## config.mk

```make
export PLATFORM = asap7
export DESIGN_NAME = i2c_target
export DESIGN_NICKNAME = d
export VERILOG_FILES = /design/src/rtl/i2c_target.sv
export SDC_FILE = /design/constraint.sdc
export NUM_CORES = 1
export LEC_CHECK = 0
export CAP_MARGIN = 40
export CORE_AREA = 2 2 10.1 10.3
export CORNER = TC
export CTS_BUF_LIST = BUFx2_ASAP7_75t_R BUFx4_ASAP7_75t_R BUFx8_ASAP7_75t_R
export CTS_CLUSTER_SIZE = 10
export DETAILED_ROUTE_END_ITERATION = 12
export DIE_AREA = 0 0 12.1 12.3
export DONT_BUFFER_PORTS = 1
export GPL_TIMING_DRIVEN = 0
export PLACE_DENSITY_LB_ADDON = 0.05
export SKIP_LAST_GASP = 1
export SLEW_MARGIN = 10
export SYNTH_ARGS = -nofsm -noshare
export SYNTH_HDL_FRONTEND = slang
export SYNTH_SLANG_ARGS = --single-unit
```

## constraint.sdc

```tcl
# times in ps, capacitances in fF
create_clock -name clk_i -period 330 [get_ports clk_i]
set_input_delay 33 -clock clk_i [delete_from_list [all_inputs] [get_ports clk_i]]
set_output_delay 33 -clock clk_i [all_outputs]
set_load 2 [all_outputs]
```

## src/rtl/i2c_target.sv

```systemverilog
// I2C target that maps bus writes and reads onto a simple 8-bit register port.
// Latency: SCL/SDA see SYNC_STAGES+1 cycles of input delay; SDA drive changes DATA_HOLD cycles after a detected SCL fall.
// Backpressure: none; SCL is never stretched, so rd_data_i must be valid the cycle after rd_en_o.
//
// Ports:
//   clk_i, rst_i           clock and synchronous active-high reset
//   scl_i, sda_i           raw bus inputs (asynchronous to clk_i)
//   sda_oe_o               1 pulls SDA low, 0 releases it
//   wr_en_o, wr_data_o     one-cycle register write strobe and its data
//   reg_addr_o             register pointer (auto-increments after each access)
//   rd_en_o, rd_data_i     one-cycle read request; data returned the next cycle
//   busy_o                 high between START and STOP
module i2c_target #(
  parameter logic [6:0] DEV_ADDR    = 7'h39,
  parameter int         DATA_HOLD   = 30,  // must be >= 1
  parameter int         SYNC_STAGES = 2    // must be >= 2
) (
  input  logic       clk_i,
  input  logic       rst_i,
  input  logic       scl_i,
  input  logic       sda_i,
  output logic       sda_oe_o,
  output logic       wr_en_o,
  output logic [7:0] reg_addr_o,
  output logic [7:0] wr_data_o,
  output logic       rd_en_o,
  input  logic [7:0] rd_data_i,
  output logic       busy_o
);

  localparam int HW = (DATA_HOLD > 1) ? $clog2(DATA_HOLD) : 1;

  typedef enum logic [3:0] {
    ST_IDLE, ST_ADDR, ST_ADDR_ACK, ST_PTR, ST_PTR_ACK,
    ST_WR, ST_WR_ACK, ST_RD, ST_RD_ACK, ST_IGNORE
  } state_t;

  state_t state, state_n;

  logic [SYNC_STAGES-1:0] scl_sync, sda_sync;
  logic                   scl_q, sda_q;
  logic                   scl_s, sda_s;
  logic                   scl_rise, scl_fall, start_det, stop_det;

  logic [2:0]    bit_cnt;
  logic [7:0]    rx_sr, tx_sr, rx_byte;
  logic          rd_ld;
  logic [HW-1:0] hold_cnt;
  logic          hold_act, oe_pend;

  logic ld_ptr, wr_fire, rd_fire, inc_ptr, cnt_clr, oe_sel, byte_end;

  assign scl_s     = scl_sync[SYNC_STAGES-1];
  assign sda_s     = sda_sync[SYNC_STAGES-1];
  assign scl_rise  =  scl_s & ~scl_q;
  assign scl_fall  = ~scl_s &  scl_q;
  // SCL must be high on both samples so an SCL edge coinciding with an SDA
  // edge is never mistaken for a bus condition.
  assign start_det = scl_s & scl_q &  sda_q & ~sda_s;
  assign stop_det  = scl_s & scl_q & ~sda_q &  sda_s;

  always_ff @(posedge clk_i) begin
    if (rst_i) state <= ST_IDLE;
    else       state <= state_n;
  end

  always_comb begin
    state_n  = state;
    ld_ptr   = 1'b0;
    wr_fire  = 1'b0;
    rd_fire  = 1'b0;
    inc_ptr  = 1'b0;
    cnt_clr  = 1'b0;
    rx_byte  = {rx_sr[6:0], sda_s};
    byte_end = (bit_cnt == 3'd7);

    // Value SDA takes after the hold delay following an SCL fall. ACK states
    // are entered on the 8th rise, so their fall is the one opening the ACK slot.
    case (state)
      ST_ADDR_ACK, ST_PTR_ACK, ST_WR_ACK: oe_sel = 1'b1;
      ST_RD:                              oe_sel = ~tx_sr[7];
      default:                            oe_sel = 1'b0;
    endcase

    if (stop_det) begin
      state_n = ST_IDLE;
      cnt_clr = 1'b1;
    end else if (start_det) begin
      state_n = ST_ADDR;
      cnt_clr = 1'b1;
    end else if (scl_rise) begin
      case (state)
        ST_ADDR: if (byte_end)
          state_n = (rx_byte[7:1] == DEV_ADDR) ? ST_ADDR_ACK : ST_IGNORE;
        ST_PTR: if (byte_end) begin
          ld_ptr  = 1'b1;
          state_n = ST_PTR_ACK;
        end
        ST_WR: if (byte_end) begin
          wr_fire = 1'b1;
          state_n = ST_WR_ACK;
        end
        ST_RD: if (byte_end) state_n = ST_RD_ACK;
        ST_ADDR_ACK: begin
          // rx_sr still holds the address byte; bit 0 is R/W.
          cnt_clr = 1'b1;
          if (rx_sr[0]) begin
            rd_fire = 1'b1;
            state_n = ST_RD;
          end else begin
            state_n = ST_PTR;
          end
        end
        ST_PTR_ACK, ST_WR_ACK: begin
          cnt_clr = 1'b1;
          state_n = ST_WR;
        end
        ST_RD_ACK: begin
          if (!sda_s) begin
            inc_ptr = 1'b1;
            rd_fire = 1'b1;
            cnt_clr = 1'b1;
            state_n = ST_RD;
          end else begin
            state_n = ST_IGNORE;
          end
        end
        default: state_n = state;
      endcase
    end
  end

  always_ff @(posedge clk_i) begin
    if (rst_i) begin
      scl_sync   <= '1;
      sda_sync   <= '1;
      scl_q      <= 1'b1;
      sda_q      <= 1'b1;
      bit_cnt    <= 3'd0;
      rx_sr      <= 8'h00;
      tx_sr      <= 8'h00;
      rd_ld      <= 1'b0;
      wr_en_o    <= 1'b0;
      rd_en_o    <= 1'b0;
      wr_data_o  <= 8'h00;
      reg_addr_o <= 8'h00;
      busy_o     <= 1'b0;
      sda_oe_o   <= 1'b0;
      hold_act   <= 1'b0;
      hold_cnt   <= '0;
      oe_pend    <= 1'b0;
    end else begin
      scl_sync <= {scl_sync[SYNC_STAGES-2:0], scl_i};
      sda_sync <= {sda_sync[SYNC_STAGES-2:0], sda_i};
      scl_q    <= scl_s;
      sda_q    <= sda_s;

      wr_en_o <= wr_fire;
      rd_en_o <= rd_fire;
      rd_ld   <= rd_en_o;

      if (scl_rise) rx_sr <= rx_byte;

      if (cnt_clr)
        bit_cnt <= 3'd0;
      else if (scl_rise && (state == ST_ADDR || state == ST_PTR ||
                            state == ST_WR   || state == ST_RD))
        bit_cnt <= bit_cnt + 3'd1;

      if (rd_ld)
        tx_sr <= rd_data_i;
      else if (scl_rise && state == ST_RD)
        tx_sr <= {tx_sr[6:0], 1'b0};

      if (wr_fire) wr_data_o <= rx_byte;

      // Pointer advances the cycle after a write strobe, or together with the
      // read request that follows a controller ACK.
      if (ld_ptr)
        reg_addr_o <= rx_byte;
      else if (wr_en_o || inc_ptr)
        reg_addr_o <= reg_addr_o + 8'd1;

      if (stop_det)       busy_o <= 1'b0;
      else if (start_det) busy_o <= 1'b1;

      // SDA only moves DATA_HOLD cycles after SCL falls, so it is stable
      // whenever SCL is high; STOP releases immediately.
      if (stop_det) begin
        sda_oe_o <= 1'b0;
        hold_act <= 1'b0;
      end else if (start_det) begin
        hold_act <= 1'b0;
      end else if (scl_fall) begin
        hold_act <= 1'b1;
        hold_cnt <= HW'(DATA_HOLD - 1);
        oe_pend  <= oe_sel;
      end else if (hold_act) begin
        if (hold_cnt == '0) begin
          sda_oe_o <= oe_pend;
          hold_act <= 1'b0;
        end else begin
          hold_cnt <= hold_cnt - 1'b1;
        end
      end
    end
  end

endmodule

```

==> metrics, run 1 <==
critical path type=reg -> reg; Max Clock Skew=approximately 7.0 ps; FF-to-FF setup slack=between 20 and 25 ps; largest net degree at the start of global routing=17; Hold WC Path Type=in -> reg; Crit-path slowest cell=DFFHQNx1; Syn Area/Cell=~0.13 µm²; Final Hold Violating Endpoints=0; peak supply drop=~1700 µV; most common cell after layout, fill and taps aside=DFFHQNx1; I/O pin count=32; Starting Density=62.6%; CP Data Required Time=between 300 and 400 ps; Final ANT Viol Nets=0; DRT Pass-1 Iters=2; Critical Path Start Type=flop; initial drt markers=a little under 90; dpl hpwl=roughly 560 µm; TritonCTS buffer count=5; fin nets=roughly 370; final setup violation count=0; placed cell areas=between 40 and 50 µm²; share of the synthesized area in the top cell type=about two fifths; post-synthesis simple-gate area fraction=between 20% and 30%; Syn. warnings=1; status=finished clean; Slew HR=between 70 and 80%; FMAX=around 3200 MHz; worst skew pair latency=~60 ps; post-route clock period utilization=93.4%; die height=about 12 µm; NetSw=between 80 and 90 µW; share of layout cells above drive strength 1=32.1%; first-pass GRT wire length=1270 µm; worst-path maximum fanout=8; Residual DRC=0; Worst setup EP type=flop; setup TNS=0 ps; vias per cell=7.08; xor and xnor area share after synthesis=roughly 1.6%; vias=between 2,000 and 3,000; clock transition at the registers of the reported paths=a little over 50 ps; post-synthesis cell count=~320; Worst Tran Pin Value=between 90 and 100 ps; post-synthesis compound-gate area fraction=about a quarter; Crit path largest cell delay=~86 ps; Logic pwr share=roughly a tenth; largest family of logic cells by synthesized area=simple AND/OR/NAND/NOR gates; root buf cell=BUFx2; Synth-to-Final Area Change=10.9%; Die ar.=~150 µm²; Sw Ratio=25.8%; Rows=30; LEAKAGE=approximately 0.043 µW; Die Wd=~12 µm; grt total ovfl=0; TritonCTS Sinks=between 50 and 60; H-tree levels=2; syn_nets=330; core area=about 65 µm²; Hold Slack=about 3.6 ps; CP Data Arrival Time=roughly 360 ps; number of global-route vias before repair=about 2,700; CTS tree=built; Final Critical Period=around 310 ps; sequential fraction of design power=between 60 and 70%; Syn Std Cell Area=a little over 40 µm²; #FFs+latches synth=between 50 and 60; max cap viols=0; Slew Limit Fails=0; RePlAce Congestion=0.546; commonest cells after routing, fill and taps aside=DFFHQNx1, BUFx2, INVx1; clock network power share=approximately a quarter; P_int=between 200 and 250 µW; worst path cell trace=INVx1, OR5x1, NAND2x2, AND4x1, OA31x2; total track usage=under 10%; Max Root-Sink Buffers=2; antenna diode count=0; Pwr Density=approximately 7000 nW/µm²; count of cell types in the netlist=33; RSZ-0062 raised after global routing=false; Routed WL per cell=1.88 µm; I/O Buffers=0; Routed WL=a little under 800 µm; sequential fraction of the synthesis area=40.0%; top cells by area, synth=DFFHQNx1, NAND2x1, OA211x2, AO21x1, INVx1; adder-cell share of the synthesized area=0%; Layout Cell Area excl Fill=roughly 45 µm²; leading area contributor after synthesis=DFFHQNx1
==> cell families (layout without fill, tap and decap cells) <==
logic type,Yosys count,in the layout
AND/OR/NAND/NOR,118,118
AO/OA/AOI/OAI,83,83
buffers and inverters,57,94
flip-flops,56,56
XOR/XNOR,4,4
==> critical path: cells and delay by family (launching register included) <==
kind | cells | cell delay, ps
compound gates | 1 | 30
buf+inv | 1 | 35
flops | 1 | 86
simple gates | 3 | 143
==> power by group through the flow <==
stage	registers (µW)	logic [µW]	clock network, µW
final	206	32.9	82.7
after global routing	207	34.5	89.6
after CTS	206	32.1	83.8
after detailed placement	216	29.0	0
after global placement	216	28.9	0
after floorplan	215	25.9	0
==> worst paths after layout <==
check / cells after the start / end / startpoint
max reg2reg: 5 / reg_addr_o[6] / sda_sync[1]
max: 5 / reg_addr_o[6] / sda_sync[1]
min: 3 / busy_o / rst_i
min reg2reg: 1 / sda_sync[1] / sda_sync[0]
==> per-stage QoR <==
stage	utilization (%)	power [µW]	setup slack, ps	instances
finish	69.4	322	21.7	415
global route	69.4	331	11.5	415
CTS	69.1	322	23.4	412
detailed placement	65.3	245	29.4	378
global placement	65.3	244	29.2	378
floorplan	-	241	51.0	318
==> per-layer routing <==
layer,wire length (µm),vias up,GRT usage [%]
M1,-,1185,-
M2,324,1589,14.6
M3,376,142,12.7
M4,54,23,1.88
M5,24,0,1.41
M6,0,0,0
M7,0,-,0
==> synthesized netlist by cell type <==
| library cell | number |
|---|---|
| OAI21x1 | 1 |
| AO32x1 | 5 |
| AOI221x1 | 2 |
| AOI21x1 | 4 |
| XNOR2x2 | 3 |
| BUFx2 | 9 |
| OR4x1 | 7 |
| OR3x1 | 11 |
| AO211x2 | 1 |
| OAI22x1 | 6 |
| AOI211x1 | 5 |
| DFFHQNx1 | 56 |
| AND4x1 | 8 |
| AO21x1 | 23 |
| XOR2x2 | 1 |
| AND2x2 | 16 |
| BUFx3 | 3 |
| NOR2x1 | 12 |
| INVx2 | 1 |
| BUFx6f | 2 |
| NAND3x1 | 1 |
| NAND2x1 | 35 |
| AOI22x1 | 1 |
| AO221x1 | 2 |
| NAND2x2 | 1 |
| AND5x1 | 5 |
| AND3x1 | 12 |
| OA211x2 | 24 |
| OA21x2 | 8 |
| OA31x2 | 1 |
| INVx1 | 42 |
| OR2x2 | 7 |
| OR5x1 | 3 |
==> cell type report <==
type	count	area, µm²
multi-input combinational	205	21.4
fill	363	19.9
sequential	56	16.3
timing repair buffer	29	2.11
inverter	43	1.90
tap	60	1.75
buffer	14	1.21
clock buffer	6	0.437
clock inverter	2	0.131
==> sequential cells by signal (all words and copies together) (netlist names) <==
| register | cells |
|---|---|
| reg_addr_o | 8 |
| tx_sr | 8 |
| wr_data_o | 8 |
| rx_sr | 7 |
| hold_cnt | 5 |
| state | 4 |
| bit_cnt | 3 |
| scl_sync | 2 |
| sda_sync | 2 |
| busy_o | 1 |
| hold_act | 1 |
| oe_pend | 1 |
| rd_en_o | 1 |
| rd_ld | 1 |
| scl_q | 1 |
| sda_oe_o | 1 |
| sda_q | 1 |
| wr_en_o | 1 |
==> timing repair <==
action	in CTS	in global routing
gates resized for setup	0	0
hold buffers	26	3
setup buffers	0	0
hold endpoints to repair	17	3
Power figures use the tool's default switching activity.
==> run 2, diff against run 1 <==
--- a/config.mk
+++ b/config.mk
@@ -14,7 +14,7 @@
 export DIE_AREA = 0 0 12.1 12.3
 export DONT_BUFFER_PORTS = 1
 export GPL_TIMING_DRIVEN = 0
-export PLACE_DENSITY_LB_ADDON = 0.05
+export PLACE_DENSITY = 0.85
 export SKIP_LAST_GASP = 1
 export SLEW_MARGIN = 10
 export SYNTH_ARGS = -nofsm -noshare
==> run 2 against run 1 <==
- core utilization is 0.40 points higher
- sequential share of layout area shrank 0.21 points
- worst setup slack improved by 4.5 ps
- clock skew decreased by 1.6 ps
- wire length fell by 1.2%
- sequential cell count stayed put
- cell area up 0.58%
- global-route usage about the same
- worst hold slack improved by 1.7 ps
- maximum frequency up 1.5%
- largest cell class unchanged
==> metrics, run 2 (synthesized netlist as in run 1, its figures left out) <==
status=finished clean; CTS tree=built; core area=65.2 µm² (unchanged); Routed WL per cell=1.85 µm (-1.6%); TritonCTS Sinks=56 (unchanged); LEAKAGE=0.0429 µW (+0.90%); grt total ovfl=0 (unchanged); number of global-route vias before repair=2,754 (+3.3%); fin nets=368 (+0.55%); CP Data Arrival Time=352 ps (-5 ps); Routed WL=770 µm (-1.2%); Final Hold Violating Endpoints=0 (unchanged); root buf cell=BUFx2; Rows=30 (unchanged); RSZ-0062 raised after global routing=false; Final ANT Viol Nets=0 (unchanged); total track usage=6.30% (-0.044 points); Post CTS Setup Buffer Count=0 (unchanged); Critical Path Start Type=flop; final setup violation count=0 (unchanged); commonest cells after routing, fill and taps aside=DFFHQNx1, BUFx2, INVx1; CP Data Required Time=378 ps (about the same); Max Clock Skew=5.39 ps (-1.59 ps); Slew HR=72.2% (+1.0 points); fill cell count=335 (-7.7%); Worst setup EP type=flop; worst skew pair latency=59 ps (about the same); most common cell after layout, fill and taps aside=DFFHQNx1; antenna diode count=0 (unchanged); Worst Tran Pin Value=88.9 ps (-3.19 ps); Hold WC Path Type=in -> reg; DRT Pass-1 Iters=4 (+2); H-tree levels=2 (unchanged); I/O pin count=32 (unchanged); initial drt markers=91 (+4.6%); non-filler cells, final=417 (+0.48%); Residual DRC=0 (unchanged); vias=2,981 (+1.4%); largest net degree at the start of global routing=16 (-1); FF-to-FF setup slack=26 ps (+5 ps); worst-path maximum fanout=8 (unchanged); critical path type=reg -> reg; I/O Buffers=0 (unchanged); share of layout cells above drive strength 1=32.5% (+0.38 points); TritonCTS buffer count=5 (unchanged); Pwr Density=7250 nW/µm² (+1.9%); vias per cell=7.15 (+0.94%); FMAX=3290 MHz (+1.5%); die height=12.3 µm (unchanged); dpl hpwl=546 µm (-2.7%); Hold Slack=5.32 ps (+1.74 ps); setup TNS=0 ps (unchanged); Synth-to-Final Area Change=11.5%; Starting Density=62.6% (unchanged); Die Wd=12.1 µm (unchanged); Die ar.=149 µm² (unchanged); Slew Limit Fails=0 (unchanged); max cap viols=0 (unchanged); post-route clock period utilization=92.0% (-1.4 points); RePlAce Congestion=0.551 (+0.84%); biggest regs=reg_addr_o (8), tx_sr (8), wr_data_o (8); first-pass GRT wire length=1260 µm (-0.78%); Max Root-Sink Buffers=2 (unchanged); clock transition at the registers of the reported paths=46 ps (-4 ps); peak supply drop=2010 µV (+20%); Final Critical Period=304 ps (-4.51 ps); Placed Cells=378 (unchanged)
-- run 2: area by class of cell --
type	count	area [µm²]	share of cell area, %
plain buffers	14	1.21	2.66
multi-input cells	205	21.4	47.0
well taps	60	1.75	3.84
flip-flops and latches	56	16.3	35.9
repair buffers	31	2.26	4.96
inverters	43	1.90	4.16
clock buffers	8	0.685	1.51
-- run 2: worst max-delay path, stage by stage, from the launching register on --
cell and delay (ps):
DFFHQNx1 85, INVx1 35, OR5x1 69, NAND2x2 33, AND4x1 39, OA31x2 30
-- run 2: what timing repair did --
item	4_1_cts	5_1_grt
hold buffers	28	3
hold endpoints to repair	16	4
resized for setup	0	0
-- run 2: through the flow --
step / power, µW / cell area [µm²] / setup slack [ps] / util (%)
final: 330 / 45.5 / 26.3 / 69.8
after detailed placement: 245 / 42.6 / 32.1 / 65.3
after CTS: 330 / 45.3 / 26.3 / 69.5
after floorplan: 241 / 40.8 / 51.0 / -
after global routing: 339 / 45.5 / 15.8 / 69.8
after global placement: 244 / 42.6 / 31.9 / 65.3
-- run 2: per-layer routing --
metal | global-route usage (%) | routed length [µm] | up-vias | share of wire, %
M7 | 0 | 0 | - | 0
M6 | 0 | 0 | 0 | 0
M5 | 1.65 | 22 | 0 | 2.9
M4 | 2.01 | 83 | 26 | 11
M3 | 12.9 | 389 | 192 | 51
M2 | 13.8 | 275 | 1574 | 36
M1 | - | - | 1189 | -
-- run 2: power by group --
group / leakage [µW] / internal, µW / total, µW / switching (µW)
clock: 0.000716 / 31.6 / 90.7 / 59.1
combinational: 0.0299 / 14.7 / 33.1 / 18.4
sequential: 0.0123 / 203 / 206 / 2.77
-- run 2: final timing paths --
path / from / end / depth (start not counted)
worst max-delay path: sda_sync[1] / reg_addr_o[6] / 5
worst min-delay path: rst_i / reg_addr_o[1] / 3
worst max register to register: sda_sync[1] / reg_addr_o[6] / 5
worst min register to register: sda_sync[0] / sda_sync[1] / 1
==> run 3, diff against run 2 <==
--- a/config.mk
+++ b/config.mk
@@ -5,16 +5,16 @@
 export SDC_FILE = /design/constraint.sdc
 export NUM_CORES = 1
 export LEC_CHECK = 0
+export BUFFER_PORTS_ARGS = -buffer_cell BUFx2_ASAP7_75t_R
 export CAP_MARGIN = 40
-export CORE_AREA = 2 2 10.1 10.3
+export CORE_AREA = 2 2 13.8 14
 export CORNER = TC
 export CTS_BUF_LIST = BUFx2_ASAP7_75t_R BUFx4_ASAP7_75t_R BUFx8_ASAP7_75t_R
 export CTS_CLUSTER_SIZE = 10
 export DETAILED_ROUTE_END_ITERATION = 12
-export DIE_AREA = 0 0 12.1 12.3
-export DONT_BUFFER_PORTS = 1
+export DIE_AREA = 0 0 15.8 16
 export GPL_TIMING_DRIVEN = 0
-export PLACE_DENSITY = 0.85
+export PLACE_DENSITY = 0.52
 export SKIP_LAST_GASP = 1
 export SLEW_MARGIN = 10
 export SYNTH_ARGS = -nofsm -noshare
==> run 3 against run 2 <==
- critical path depth is the same
- power hardly changed
- cell count grew 7.9%
- non-clock buffer count is 9 higher
- maximum frequency grew 1.2%
- via count down 1.6%
- wire length is 9.6% higher
- count of clock-buffer cells in the layout fell by 3
- cell area is 2.9% higher
- sequential power hardly changed
- largest cell class unchanged
- largest power group unchanged
==> metrics, run 3 (synthesized netlist as in run 1, its figures left out) <==
Routed WL per cell=1.88 µm (+1.6%); setup TNS=0 ps (unchanged); Max Root-Sink Buffers=2 (unchanged); Hold WC Path Type=in -> reg; vias=2,932 (-1.6%); H-tree levels=2 (unchanged); Worst setup EP type=flop; I/O Buffers=31 (+31); initial drt markers=113 (+24%); post-route clock period utilization=90.9% (-1.1 points); CTS tree=built; Tot Pwr=330 µW (about the same); fill cell count=681 (+100%); max cap viols=0 (unchanged); Final Critical Period=300 ps (-3.73 ps); commonest cells after routing, fill and taps aside=DFFHQNx1, BUFx2, INVx1; Hold Startpoint=rd_data_i[3]; Worst Tran Pin Value=85.0 ps (-3.92 ps); Final Hold Violating Endpoints=0 (unchanged); FF-to-FF setup slack=30 ps (+4 ps); CP Data Required Time=379 ps (about the same); vias per cell=6.52 (-8.9%); most common cell after layout, fill and taps aside=DFFHQNx1; worst-path maximum fanout=8 (unchanged); Post CTS Setup Buffer Count=0 (unchanged); Synth-to-Final Area Change=14.7%; RSZ-0062 raised after global routing=false; FF-to-FF path depth=5 (unchanged); TritonCTS buffer count=5 (unchanged); PostCTS Resize Cnt=0 (unchanged); dpl hpwl=639 µm (+17%); fin nets=377 (+2.4%); root buf cell=BUFx4; antenna diode count=0 (unchanged); status=finished clean; first-pass GRT wire length=1360 µm (+7.4%); FF/Latch Area=16.3 µm² (unchanged); Residual DRC=0 (unchanged); Slew HR=73.4% (+1.2 points); Rows=43 (+43%); Die Wd=15.8 µm (+31%); Final ANT Viol Nets=0 (unchanged); number of global-route vias before repair=2,774 (+0.73%); biggest regs=reg_addr_o (8), tx_sr (8), wr_data_o (8); core area=136 µm² (+110%); DRT Pass-1 Iters=3 (-1); Starting Density=30.0% (-33 points); CP Data Arrival Time=349 ps (-2 ps); number of cells on the worst hold path=4 (+1); FMAX=3330 MHz (+1.2%); Routed WL=844 µm (+9.6%); critical path type=reg -> reg; hold endpoint=tx_sr[3]; total track usage=4.09% (-2.2 points); worst skew pair latency=59 ps (about the same); I/O pin count=32 (unchanged); area of the multi-input gates=21.4 µm² (unchanged); die height=16 µm (+30%); RePlAce Congestion=0.563 (+2.2%); hold_buf cts=9 (-68%); reg2reg end=reg_addr_o[6]; grt total ovfl=0 (unchanged); Slew Limit Fails=0 (unchanged); final setup violation count=0 (unchanged); TritonCTS Sinks=56 (unchanged); Pwr Density=7050 nW/µm² (-2.7%); share of layout cells above drive strength 1=33.8% (+1.3 points); Critical Path Start Type=flop; largest net degree at the start of global routing=16 (unchanged); Max Clock Skew=3.26 ps (-2.12 ps); peak supply drop=1940 µV (-3.4%); LEAKAGE=0.0438 µW (+2.0%); clock transition at the registers of the reported paths=28 ps (-18 ps); worst r2r src=sda_sync[1]; Die ar.=253 µm² (+70%)
run 3: worst max path at each step:
stage / slack, ps / end / startpoint
6_report: 30 / reg_addr_o[6] / sda_sync[1]
5_1_grt: 18 / reg_addr_o[6] / sda_sync[1]
4_1_cts: 29 / reg_addr_o[6] / sda_sync[1]
3_5_place_dp: 29 / reg_addr_o[6] / sda_sync[1]
3_3_place_gp: 24 / reg_addr_o[6] / sda_sync[1]
2_1_floorplan: 51 / wr_data_o[4] / scl_q
run 3: critical path: stages (launching register included):
cell	delay, ps
DFFHQNx1	81
INVx1	35
OR5x1	70
NAND2x2	34
AND4x1	38
OA31x2	30
run 3: layout make-up:
class,count,share of cell area (%)
tap,86,5.35
sequential,56,34.9
inverter,43,4.05
timing repair buffer,40,6.23
multi-input combinational,205,45.7
buffer,14,2.58
clock inverter,1,0.156
clock buffer,5,1.09
run 3: per-stage QoR:
| step | area (µm²) | hold slack [ps] | cells | worst slack (ps) | utilization, % |
|---|---|---|---|---|---|
| after global routing | 46.8 | 2.65 | 450 | 18.2 | 34.4 |
| after global placement | 45.6 | 45.8 | 435 | 24.4 | 33.5 |
| after detailed placement | 45.6 | 46.0 | 435 | 29.4 | 33.5 |
| after CTS | 46.8 | 4.12 | 450 | 29.4 | 34.4 |
| final | 46.8 | 6.30 | 450 | 30.0 | 34.4 |
| after floorplan | 40.8 | 38.2 | 318 | 51.0 | - |
run 3: power by group:
part / switching (µW) / internal (µW) / leakage [µW] / total, µW
Sequential: 2.85 / 204 / 0.0123 / 207
Combinational: 18.8 / 15.3 / 0.0308 / 34.1
Clock: 60.0 / 29.2 / 0.000674 / 89.2
Total: 81.7 / 248 / 0.0438 / 330
run 3: routing by layer:
| metal | wire, µm | track usage (%) | vias up |
|---|---|---|---|
| M1 | - | - | 1205 |
| M2 | 363 | 9.51 | 1594 |
| M3 | 406 | 7.83 | 103 |
| M4 | 46 | 1.24 | 30 |
| M5 | 28 | 1.29 | 0 |
| M6 | 0 | 0 | 0 |
| M7 | 0 | 0 | - |
